==> src/rtl/pwm_capture.sv <==
// PWM measurement: synchronizes pwm_in, counts high time and period between rising edges,
// then derives duty in 10% steps with a restoring divider. Idle levels are reported as timeouts.
module pwm_capture #(
    parameter int unsigned CNT_W = 16
) (
    input  logic             clk,
    input  logic             rst_n,
    input  logic             en,
    input  logic             pwm_in,
    output logic [CNT_W-1:0] high_cnt,
    output logic [CNT_W-1:0] period_cnt,
    output logic [3:0]       duty,
    output logic             valid,
    output logic             stuck
);

    typedef enum logic [1:0] {
        WAIT_RISE,
        HIGH,
        LOW,
        DIV
    } state_e;

    localparam logic [CNT_W-1:0] CNT_ONE = {{(CNT_W-1){1'b0}}, 1'b1};

    state_e            state_q, state_d;
    logic              s1_q, s2_q, s3_q;
    logic [CNT_W-1:0]  cnt_q, cnt_d;
    logic [CNT_W-1:0]  hi_q, hi_d;
    logic [CNT_W-1:0]  per_q, per_d;
    logic [CNT_W+3:0]  acc_q, acc_d;
    logic [3:0]        q_q, q_d;
    logic [CNT_W-1:0]  high_cnt_q, high_cnt_d;
    logic [CNT_W-1:0]  period_cnt_q, period_cnt_d;
    logic [3:0]        duty_q, duty_d;
    logic              valid_q, valid_d;
    logic              stuck_q, stuck_d;

    logic              rise;
    logic              fall;
    logic              cnt_max;
    logic [CNT_W+3:0]  hi_ext;
    logic [CNT_W+3:0]  hi_x10;
    logic [CNT_W+3:0]  per_ext;

    assign rise    = s2_q & ~s3_q;
    assign fall    = ~s2_q & s3_q;
    assign cnt_max = (cnt_q == '1);
    assign hi_ext  = {4'b0000, hi_q};
    assign hi_x10  = (hi_ext << 3) + (hi_ext << 1);
    assign per_ext = {4'b0000, per_q};

    // Synchronizer runs regardless of en so edge detection is valid immediately on re-enable.
    always_ff @(posedge clk or negedge rst_n) begin
        if (!rst_n) begin
            s1_q <= 1'b0;
            s2_q <= 1'b0;
            s3_q <= 1'b0;
        end else begin
            s1_q <= pwm_in;
            s2_q <= s1_q;
            s3_q <= s2_q;
        end
    end

    always_ff @(posedge clk or negedge rst_n) begin
        if (!rst_n) begin
            state_q      <= WAIT_RISE;
            cnt_q        <= '0;
            hi_q         <= '0;
            per_q        <= '0;
            acc_q        <= '0;
            q_q          <= '0;
            high_cnt_q   <= '0;
            period_cnt_q <= '0;
            duty_q       <= '0;
            valid_q      <= 1'b0;
            stuck_q      <= 1'b0;
        end else begin
            state_q      <= state_d;
            cnt_q        <= cnt_d;
            hi_q         <= hi_d;
            per_q        <= per_d;
            acc_q        <= acc_d;
            q_q          <= q_d;
            high_cnt_q   <= high_cnt_d;
            period_cnt_q <= period_cnt_d;
            duty_q       <= duty_d;
            valid_q      <= valid_d;
            stuck_q      <= stuck_d;
        end
    end

    always_comb begin
        state_d      = state_q;
        cnt_d        = cnt_q;
        hi_d         = hi_q;
        per_d        = per_q;
        acc_d        = acc_q;
        q_d          = q_q;
        high_cnt_d   = high_cnt_q;
        period_cnt_d = period_cnt_q;
        duty_d       = duty_q;
        valid_d      = 1'b0;
        stuck_d      = stuck_q;

        if (!en) begin
            state_d = WAIT_RISE;
            cnt_d   = '0;
        end else if ((state_q != DIV) && cnt_max) begin
            // Saturated counter: report the static level instead of wrapping.
            duty_d       = s2_q ? 4'd10 : 4'd0;
            high_cnt_d   = '0;
            period_cnt_d = '0;
            stuck_d      = 1'b1;
            valid_d      = 1'b1;
            cnt_d        = '0;
            state_d      = WAIT_RISE;
        end else begin
            unique case (state_q)
                WAIT_RISE: begin
                    if (rise) begin
                        cnt_d   = CNT_ONE;
                        state_d = HIGH;
                    end else begin
                        cnt_d = cnt_q + CNT_ONE;
                    end
                end
                HIGH: begin
                    cnt_d = cnt_q + CNT_ONE;
                    if (fall) begin
                        hi_d    = cnt_q;
                        state_d = LOW;
                    end
                end
                LOW: begin
                    cnt_d = cnt_q + CNT_ONE;
                    if (rise) begin
                        per_d   = cnt_q;
                        acc_d   = hi_x10;
                        q_d     = '0;
                        state_d = DIV;
                    end
                end
                DIV: begin
                    if (acc_q >= per_ext) begin
                        acc_d = acc_q - per_ext;
                        q_d   = q_q + 4'd1;
                    end else begin
                        duty_d       = q_q;
                        high_cnt_d   = hi_q;
                        period_cnt_d = per_q;
                        stuck_d      = 1'b0;
                        valid_d      = 1'b1;
                        cnt_d        = '0;
                        state_d      = WAIT_RISE;
                    end
                end
                default: begin
                    state_d = WAIT_RISE;
                    cnt_d   = '0;
                end
            endcase
        end
    end

    assign high_cnt   = high_cnt_q;
    assign period_cnt = period_cnt_q;
    assign duty       = duty_q;
    assign valid      = valid_q;
    assign stuck      = stuck_q;

endmodule

==> config.mk <==
export PLATFORM = asap7
export DESIGN_NAME = pwm_capture
export DESIGN_NICKNAME = d
export VERILOG_FILES = /design/src/rtl/pwm_capture.sv
export SDC_FILE = /design/constraint.sdc
export NUM_CORES = 1
export LEC_CHECK = 0
export BUFFER_PORTS_ARGS = -buffer_cell BUFx2_ASAP7_75t_R
export CORE_ASPECT_RATIO = 1.5
export CORE_UTILIZATION = 45
export CORNER = BC
export DETAILED_ROUTE_END_ITERATION = 16
export PLACE_DENSITY = 0.76
export SETUP_SLACK_MARGIN = 40.0
export SYNTH_ARGS = -nofsm -noshare
export SYNTH_HDL_FRONTEND = slang
export SYNTH_SLANG_ARGS = --single-unit
==> constraint.sdc <==
# times in ps, capacitances in fF
create_clock -name clk -period 740 [get_ports clk]
set_input_delay 74 -clock clk [delete_from_list [all_inputs] [get_ports clk]]
set_output_delay 74 -clock clk [all_outputs]
set_load 1 [all_outputs]
==> results.cfg, run 1 <==
[sta]
min_period_ps = 430
finalHoldViolCount = 0
max_freq_mhz = 2320
worst_pin_slew_ps = 236
setup_violations = 0
drv_slew = 0
rsz0062_at_grt = no
maxSlewHeadroom_pct = 26.2
final.setup.tns_ps = 0
finClkSkew_ps = 4.53
timing.final.crit_share_pct = 58.1

[drt]
drtPass1Iterations = 4
drc = 0
wl_m4_um = 137
wirelength_mm = 2.12
vias_per_cell = 7.07
drtAntennaViolNets = 0
route.layer.m2.wl_um = 681
m3_wirelength_mm = 1.23
vias = 7123
drt_iter0_drc = 283
wl_per_cell_um = 2.11

[cts]
root_buffer = BUFx4
clkSinkCount = 115
postCtsResizedCells = 0
cts.hold.buffers_added = 0
htree_levels = 4
clock_latency_ps = 63
cts_made_buffers = 17
cts_tree = built
cts_setup_buffers = 0
cts_max_path_buffers = 2
clkTransAtPathRegs_ps = 12

[floorplan]
die_h_um = 20.8
design.die.area_um2 = 301
num_rows = 69
start_util_pct = 45.4
io_pins = 42
die_w_um = 14.5
core_area_um2 = 232

[hold_path]
min_to = s1_q
hold_class = in2reg
worstHoldPathCells = 1
hold_start = pwm_in

[worst_setup_path]
start_kind = register
crit_slowest_cell = NOR2x1
r2r_start = per_q[0]
worstPathMaxFanout = 25
arrival_ps = 484
crit_path_end_kind = register
path_class = reg2reg
reg2reg_depth = 11
cp_data_required_time_ps = 794
r2r_slack_ps = 310
critPathMaxStageDelay_ps = 88
reg2reg_to = high_cnt[9]
worstPathCellList = INVx1 -> AND2x2 -> FAx1 -> MAJx2 -> OA211x2 -> OA31x2 -> OR4x2 -> OA21x2 -> NOR2x1 -> BUFx3 -> OAI22x1

[synth]
syn_area_um2 = 106
ys_ff_latch = 115
syn_inst = 730
synth_cell_type_count = 43
seq_area_frac_synth_pct = 41.3
synth_warnings = 1
synth_area_per_cell_um2 = 0.145
ys_async_sr_fraction_pct = 100
ys.flop_type = DFFASRHQNx1

[finish]
fin_nets = 863
syn_to_final_growth_pct = 12.8
antenna_cells = 0
final_cell_mix = DFFASRHQNx1, TIEHIx1, INVx1
layout-drive-gt1-share_pct = 32.8
fillers = 1171

[placed_design]
post-dp-hpwl_mm = 1.57
gp_congestion = 0.584
numPortBuffers = 41

[global_routing]
gr-total-overflow = 0
track_usage_pct = 8.74
grt_pass1_vias = 6587
grt_max_degree = 60
grt_pass1_wl_mm = 3.35

[power]
p_comb_share_pct = 49.4
seq_power_share_pct = 29.4
power.total_w = 0.00128
clkPwrFrac_pct = 21.1
p_sw_w = 0.000479
ir_drop_uv = 2670
swShare_pct = 37.4
cellPowerDensity_nw_per_um2 = 10800
p_int_w = 0.000801
p_leak_nw = 64.9

[job]
cap_violations = 0

[run_status]
status = completed
-- sequential cells by signal (all words and copies together), names as in the netlist --
signal / flops
acc_q: 20
cnt_q: 16
hi_q: 16
high_cnt: 16
per_q: 16
period_cnt: 16
duty: 4
q_q: 4
state_q: 2
s1_q: 1
s2_q: 1
s3_q: 1
stuck: 1
valid: 1
-- logic make-up after synthesis --
group / synth area share, %
buffers and inverters: 7.30
adders and majority gates: 2.13
AOI/OAI and AO/OA: 24.5
other: 0.0414
xor gates and xnor gates: 8.99
DFF: 41.3
and+or+nand+nor: 15.8
-- stage by stage --
step	worst slack (ps)	cells	hold WS [ps]	instance area [um2]	util (%)
after CTS	315	1008	7.03	119	51.2
after detailed placement	323	976	31.1	114	49.0
after global routing	300	1008	6.39	119	51.2
final	310	1008	9.08	119	51.2
after global placement	329	976	30.9	114	49.0
after floorplan	424	844	30.8	111	-
-- power by group through the flow --
| stage | logic [W] | registers, W | clock network [W] |
|---|---|---|---|
| CTS | 0.000629 | 0.000377 | 0.000273 |
| global placement | 0.000623 | 0.000380 | 0 |
| detailed placement | 0.000626 | 0.000381 | 0 |
| finish | 0.000633 | 0.000377 | 0.000270 |
| floorplan | 0.000631 | 0.000324 | 0 |
| global route | 0.000653 | 0.000382 | 0.000280 |
-- synth_stat cells, types with 5 or more instances --
| library cell | instances | area (um2) |
|---|---|---|
| AND2x2 | 52 | 4.55 |
| AND3x1 | 24 | 2.10 |
| AND4x1 | 5 | 0.510 |
| AO21x1 | 42 | 3.67 |
| AO221x1 | 6 | 0.875 |
| AO22x1 | 5 | 0.656 |
| AO32x1 | 9 | 1.05 |
| AOI21x1 | 29 | 3.38 |
| BUFx2 | 43 | 3.13 |
| BUFx3 | 5 | 0.437 |
| DFFASRHQNx1 | 115 | 43.6 |
| INVx1 | 86 | 3.76 |
| MAJx2 | 14 | 1.84 |
| NAND2x1 | 46 | 4.02 |
| NOR2x1 | 8 | 0.700 |
| OA211x2 | 19 | 2.22 |
| OA21x2 | 41 | 4.18 |
| OA22x2 | 5 | 0.729 |
| OAI21x1 | 15 | 1.75 |
| OAI22x1 | 36 | 5.25 |
| OR2x2 | 13 | 1.14 |
| OR3x1 | 18 | 1.57 |
| OR4x1 | 10 | 1.02 |
| XNOR2x2 | 43 | 6.90 |
| XOR2x2 | 14 | 2.25 |
-- area by class of cell --
type	count	area (um2)	share of cell area (%)
clock buffers	19	3.78	3.17
clock inverters	13	1.40	1.18
inverters	86	3.76	3.16
multi-input cells	478	54.3	45.6
flip-flops and latches	115	43.6	36.6
well taps	138	4.02	3.38
tie cells	115	5.03	4.22
repair buffers	44	3.25	2.73
-- worst max path at each step --
| stage | slack, ps | end | startpoint |
|---|---|---|---|
| 2_1_floorplan | 424 | cnt_q[10] | per_q[0] |
| 3_3_place_gp | 329 | high_cnt[10] | per_q[0] |
| 3_5_place_dp | 323 | high_cnt[9] | per_q[0] |
| 4_1_cts | 315 | high_cnt[9] | per_q[0] |
| 5_1_grt | 300 | high_cnt[8] | per_q[0] |
| 6_report | 310 | high_cnt[9] | per_q[0] |
-- per-layer routing --
layer	up-vias	part of all wire [%]	global-route usage, %
M7	-	0	0
M1	2623	-	-
M4	73	6.5	1.35
M3	358	58	20.4
M2	4069	32	17.2
M6	0	0	0
M5	0	3.5	3.00
-- worst max-delay path: cells and delay by family (launching register included) --
family	cells	cell delay, ps
simple gates	3	147
compound gates	4	79
buf+inv	2	69
flops	1	53
fa+ha+maj	2	46
(Power assumes the default switching activity.)
==> run 2: changes to the inputs <==
- ABC_AREA: unset -> 1
- clock period: 740 -> 445 ps (I/O delays scaled with it)
==> run 2 against run 1 <==
Compared with the run above: area after synthesis up 7.8%; clock-buffer cell count up 8; final area up 7.6%; largest cell class unchanged.
==> results.cfg, run 2 <==
[global_routing]
grt_max_degree = 66
track_usage_pct = 8.58
grt_pass1_wl_mm = 3.49
grt_pass1_vias = 7043
gr-total-overflow = 0

[placed_design]
numPortBuffers = 41
gp_congestion = 0.572
post-dp-hpwl_mm = 1.66

[sta]
maxSlewHeadroom_pct = 43.1
drv_slew = 0
finalHoldViolCount = 0
setup_violations = 0
hold_slack_ps = 12.9
worst_pin_slew_ps = 182
rsz0062_at_grt = no
max_freq_mhz = 2790
finClkSkew_ps = 4.69
min_period_ps = 358
final.setup.tns_ps = 0
timing.final.crit_share_pct = 80.4

[floorplan]
design.die.area_um2 = 322
die_h_um = 21.5
start_util_pct = 45.8
core_area_um2 = 248
io_pins = 42
die_w_um = 15.0
num_rows = 71

[drt]
drt_iter0_drc = 99
drtAntennaViolNets = 0
vias = 7405
drc = 0
wl_per_cell_um = 1.90
wirelength_mm = 2.16
vias_per_cell = 6.51
drtPass1Iterations = 3

[power]
p_leak_nw = 71.0
power.total_w = 0.00237
cellPowerDensity_nw_per_um2 = 18500
ir_drop_uv = 3780

[worst_setup_path]
cp_data_required_time_ps = 490
crit_path_frequent_cell = AOI21x1
crit_path_end_kind = register
crit_slowest_cell = DFFASRHQNx1
r2r_slack_ps = 87
start_kind = register
worstPathMaxFanout = 11
critPathMaxStageDelay_ps = 57
worstPathCellList = INVx1 -> FAx1 -> AOI21x1 -> OAI21x1 -> AOI21x1 -> NAND2x2 -> NAND2x1 -> INVx1 -> NOR2x1 -> AOI21x1
arrival_ps = 403
path_class = reg2reg

[synth]
synth_area_leaders = DFFASRHQNx1, NOR2x1, NAND2x1, AOI21x1, XOR2x2
synth_cell_type_count = 35
ys_ff_latch = 115
ys.flop_type = DFFASRHQNx1
synth.most_common_cell = INVx1
synth_warnings = 1
syn_inst = 843
ys_top_cells_by_count = INVx1, DFFASRHQNx1, NOR2x1
synth_top_area_share_pct = 38.3
ys_async_sr_fraction_pct = 100
synth_area_per_cell_um2 = 0.135
seq_area_frac_synth_pct = 38.3
yosys.area.top_type = DFFASRHQNx1
syn_area_um2 = 114

[cts]
cts_made_buffers = 17
cts_max_path_buffers = 2
root_buffer = BUFx4
cts_tree = built
clkTransAtPathRegs_ps = 11
htree_levels = 4
clkSinkCount = 115
clock_latency_ps = 63
postCtsResizedCells = 0

[finish]
final_cell_mix = INVx1, DFFASRHQNx1, TIEHIx1
fillers = 1284
fin_nets = 988
antenna_cells = 0
largest_register = acc_q
largest_reg_flops = 20
layout-drive-gt1-share_pct = 20.7
final_common_cell = INVx1
syn_to_final_growth_pct = 12.5

[hold_path]
hold_class = in2async

[job]
cap_violations = 0

[run_status]
status = completed
[run 2: cell types whose count changed after synthesis, sizes merged, moves of 17 or more]
cell and delta:
AND2 -28, OR3 -17, INV +43, XOR2 +26, OA211 -19, XNOR2 -37, NAND2 +49, AOI21 +31
OAI21 +33, NOR2 +100
[run 2: worst paths after layout]
check                              endpoint  cells past startpoint  startpoint
worst min register to register         s2_q                      1        s1_q
max in group asynchronous          acc_q[3]                      2       rst_n
worst max-delay path             state_q[1]                     10    per_q[1]
worst max register to register   state_q[1]                     10    per_q[1]
min in group clk                       s1_q                      4      pwm_in
worst min-delay path            high_cnt[9]                      1       rst_n
[run 2: critical path: cells and delay by family, from the launching register on]
| kind | cells | cell delay [ps] |
|---|---|---|
| adders and majority gates | 1 | 39 |
| buffers and inverters | 2 | 67 |
| and+or+nand+nor | 3 | 94 |
| DFF | 1 | 57 |
| AOI/OAI and AO/OA | 4 | 73 |
[run 2: report_power, final]
part / leakage [nW] / switching (W) / internal, W / total [W]
Clock: 5.11 / 0.000167 / 0.000324 / 0.000491
Sequential: 13.1 / 0.000167 / 0.000518 / 0.000685
Combinational: 52.8 / 0.000657 / 0.000538 / 0.00120
[run 2: routing by layer]
metal	track usage (%)	wire length [um]	vias to the layer above
M4	2.15	137	51
M5	2.51	51	0
M1	-	-	2854
M7	0	0	-
M3	19.6	1220	306
M6	0	0	0
M2	17.2	742	4194
[run 2: cell type report]
type | instances | area (um2) | share of cell area (%)
multi-input cells | 553 | 60.1 | 46.9
flip-flops and latches | 115 | 43.6 | 34.0
inverters | 129 | 5.73 | 4.47
clock buffers | 27 | 5.15 | 4.02
tie cells | 115 | 5.03 | 3.93
well taps | 142 | 4.14 | 3.23
repair buffers | 51 | 3.99 | 3.12
clock inverters | 5 | 0.408 | 0.319
[run 2: repair_timing]
action                                 4_1_cts  5_1_grt
endpoints found under the hold margin        1        1
setup buffers                                0        0
hold buffers                                 2        1
[run 2: per-stage QoR]
step / instance area (um2) / util [%] / worst slack, ps / cells
detailed placement: 122 / 49.2 / 95.8 / 1102
global placement: 122 / 49.2 / 101 / 1102
global route: 128 / 51.6 / 74.2 / 1137
CTS: 128 / 51.5 / 92.5 / 1136
floorplan: 119 / - / 170 / 957
finish: 128 / 51.6 / 87.0 / 1137
[run 2: kinds of logic after synthesis]
logic type | synth area share, %
simple gates | 21.4
compound gates | 23.5
buf+inv | 8.92
flops | 38.3
xor+xnor | 6.81
fa+ha+maj | 1.05
other cells | 0.0384
==> run 3: changes to the inputs <==
- ABC_AREA: 1 -> 0
- clock period: 445 -> 370 ps (I/O delays scaled with it)
==> run 3 against run 2 <==
Compared with the run above: total power increased by 11%; flip-flop and latch count unchanged; global-route usage increased by 0.65 points; clock power grew 19%; register-to-register slack got worse by 42 ps; via count increased by 0.45%; hold slack got worse by 11 ps; fmax is 10% higher; largest cell class unchanged; highest routed layer unchanged.
==> results.cfg, run 3 (same netlist as run 1, synthesis figures left out) <==
[floorplan]
start_util_pct = 45.4
num_rows = 69
die_w_um = 14.5
io_pins = 42
design.die.area_um2 = 301
core_area_um2 = 232
die_h_um = 20.8

[worst_setup_path]
path_class = reg2reg
reg2reg_depth = 12
reg2reg_to = cnt_q[10]
crit_path_frequent_cell = AND2x2
worstPathCellList = INVx1 -> AND2x2 -> FAx1 -> MAJx2 -> OA211x2 -> OA31x2 -> OR4x2 -> AO21x2 -> BUFx3 -> OR2x2 -> XOR2x2 -> AND2x2
cp_data_required_time_ps = 416
cp_top_family = simple AND/OR/NAND/NOR gates
crit_path_end_kind = register
r2r_slack_ps = 45
critPathMaxStageDelay_ps = 43
crit_slowest_cell = DFFASRHQNx1
r2r_start = per_q[0]
crit_buf_inv = 2
start_kind = register
arrival_ps = 372
worstPathMaxFanout = 8

[drt]
drtPass1Iterations = 4
wirelength_mm = 2.24
drc = 0
vias_per_cell = 7.13
vias = 7438
drt_iter0_drc = 223
wl_per_cell_um = 2.14
drtAntennaViolNets = 0

[sta]
max_freq_mhz = 3070
final.setup.tns_ps = 0
worst_pin_slew_ps = 131
hold_slack_ps = 1.93
rsz0062_at_grt = yes
drv_slew = 0
finClkSkew_ps = 3.99
min_period_ps = 325
finalHoldViolCount = 0
setup_violations = 0
maxSlewHeadroom_pct = 58.9
timing.final.crit_share_pct = 87.9

[finish]
layout-drive-gt1-share_pct = 35.8
syn_to_final_growth_pct = 16.1
fin_nets = 898
largest_reg_flops = 20
final_cell_mix = DFFASRHQNx1, TIEHIx1, INVx1
antenna_cells = 0
largest_register = acc_q
fillers = 1159

[power]
ir_drop_uv = 5720
cellPowerDensity_nw_per_um2 = 21500
p_comb_share_pct = 50.2
p_leak_nw = 69.5
p_sw_w = 0.000946
seq_power_share_pct = 27.6
swShare_pct = 35.9
power.total_w = 0.00264
p_int_w = 0.00169
clkPwrFrac_pct = 22.2

[cts]
root_buffer = BUFx4
clkTransAtPathRegs_ps = 12
clock_latency_ps = 62
cts_max_path_buffers = 2
htree_levels = 4
cts_made_buffers = 17
cts_tree = built
clkSinkCount = 115

[global_routing]
grt_pass1_wl_mm = 3.50
track_usage_pct = 9.23
grt_pass1_vias = 6746
grt_max_degree = 37
gr-total-overflow = 0

[hold_path]
hold_class = in2async

[placed_design]
post-dp-hpwl_mm = 1.70
numPortBuffers = 41
gp_congestion = 0.572

[run_status]
status = completed

[job]
cap_violations = 0
[run 3: power groups by stage]
stage	combinational (W)	clock (W)	sequential, W
finish	0.00132	0.000585	0.000729
CTS	0.00132	0.000588	0.000728
global route	0.00137	0.000604	0.000738
floorplan	0.00126	0	0.000649
global placement	0.00130	0	0.000735
detailed placement	0.00130	0	0.000738
[run 3: area by class of cell]
type                            instances  area, um2  area share (%)
Tap cell                              138       4.02            3.28
Sequential cell                       115       43.6            35.5
Multi-Input combinational cell        478       54.3            44.3
Tie cell                              115       5.03            4.10
Timing Repair Buffer                   79       6.43            5.24
Inverter                               86       3.78            3.08
Clock inverter                          6      0.452           0.369
Clock buffer                           26       5.02            4.09
[run 3: stage by stage]
stage,setup slack [ps],util (%),instances,area (um2)
finish,44.6,52.8,1043,123
global route,39.5,52.8,1043,123
CTS,36.4,52.7,1042,122
detailed placement,30.8,50.1,1002,116
global placement,34.1,50.1,1002,116
floorplan,53.9,-,844,111
[run 3: worst register-to-register path: stages, from the launching register on]
cell         delay [ps]
DFFASRHQNx1          43
INVx1                14
AND2x2               20
FAx1                 19
MAJx2                27
OA211x2              24
OA31x2               19
OR4x2                38
AO21x2               27
BUFx3                19
OR2x2                22
XOR2x2               25
AND2x2               14
[run 3: timing repair]
action                                  in CTS  in global routing
endpoints found under the setup margin      15                  9
pin swaps                                    0                  1
hold endpoints to repair                    14                  0
hold buffers                                 4                  0
setup buffers                                4                  1
resized for setup                            1                  4
[run 3: worst max-delay path by stage]
stage / from / to / slack (ps) / depth (start not counted)
2_1_floorplan: per_q[0] / cnt_q[10] / 54 / 12
3_3_place_gp: per_q[0] / cnt_q[10] / 34 / 12
3_5_place_dp: per_q[0] / cnt_q[10] / 31 / 12
4_1_cts: per_q[1] / cnt_q[10] / 36 / 11
5_1_grt: per_q[0] / cnt_q[10] / 40 / 12
6_report: per_q[0] / cnt_q[10] / 45 / 12
[run 3: layer usage]
metal	up-vias	track usage, %	wire length (um)
M3	382	22.1	1320
M4	69	1.43	145
M1	2693	-	-
M5	0	3.11	71
M7	-	0	0
M2	4294	17.7	700
M6	0	0	0
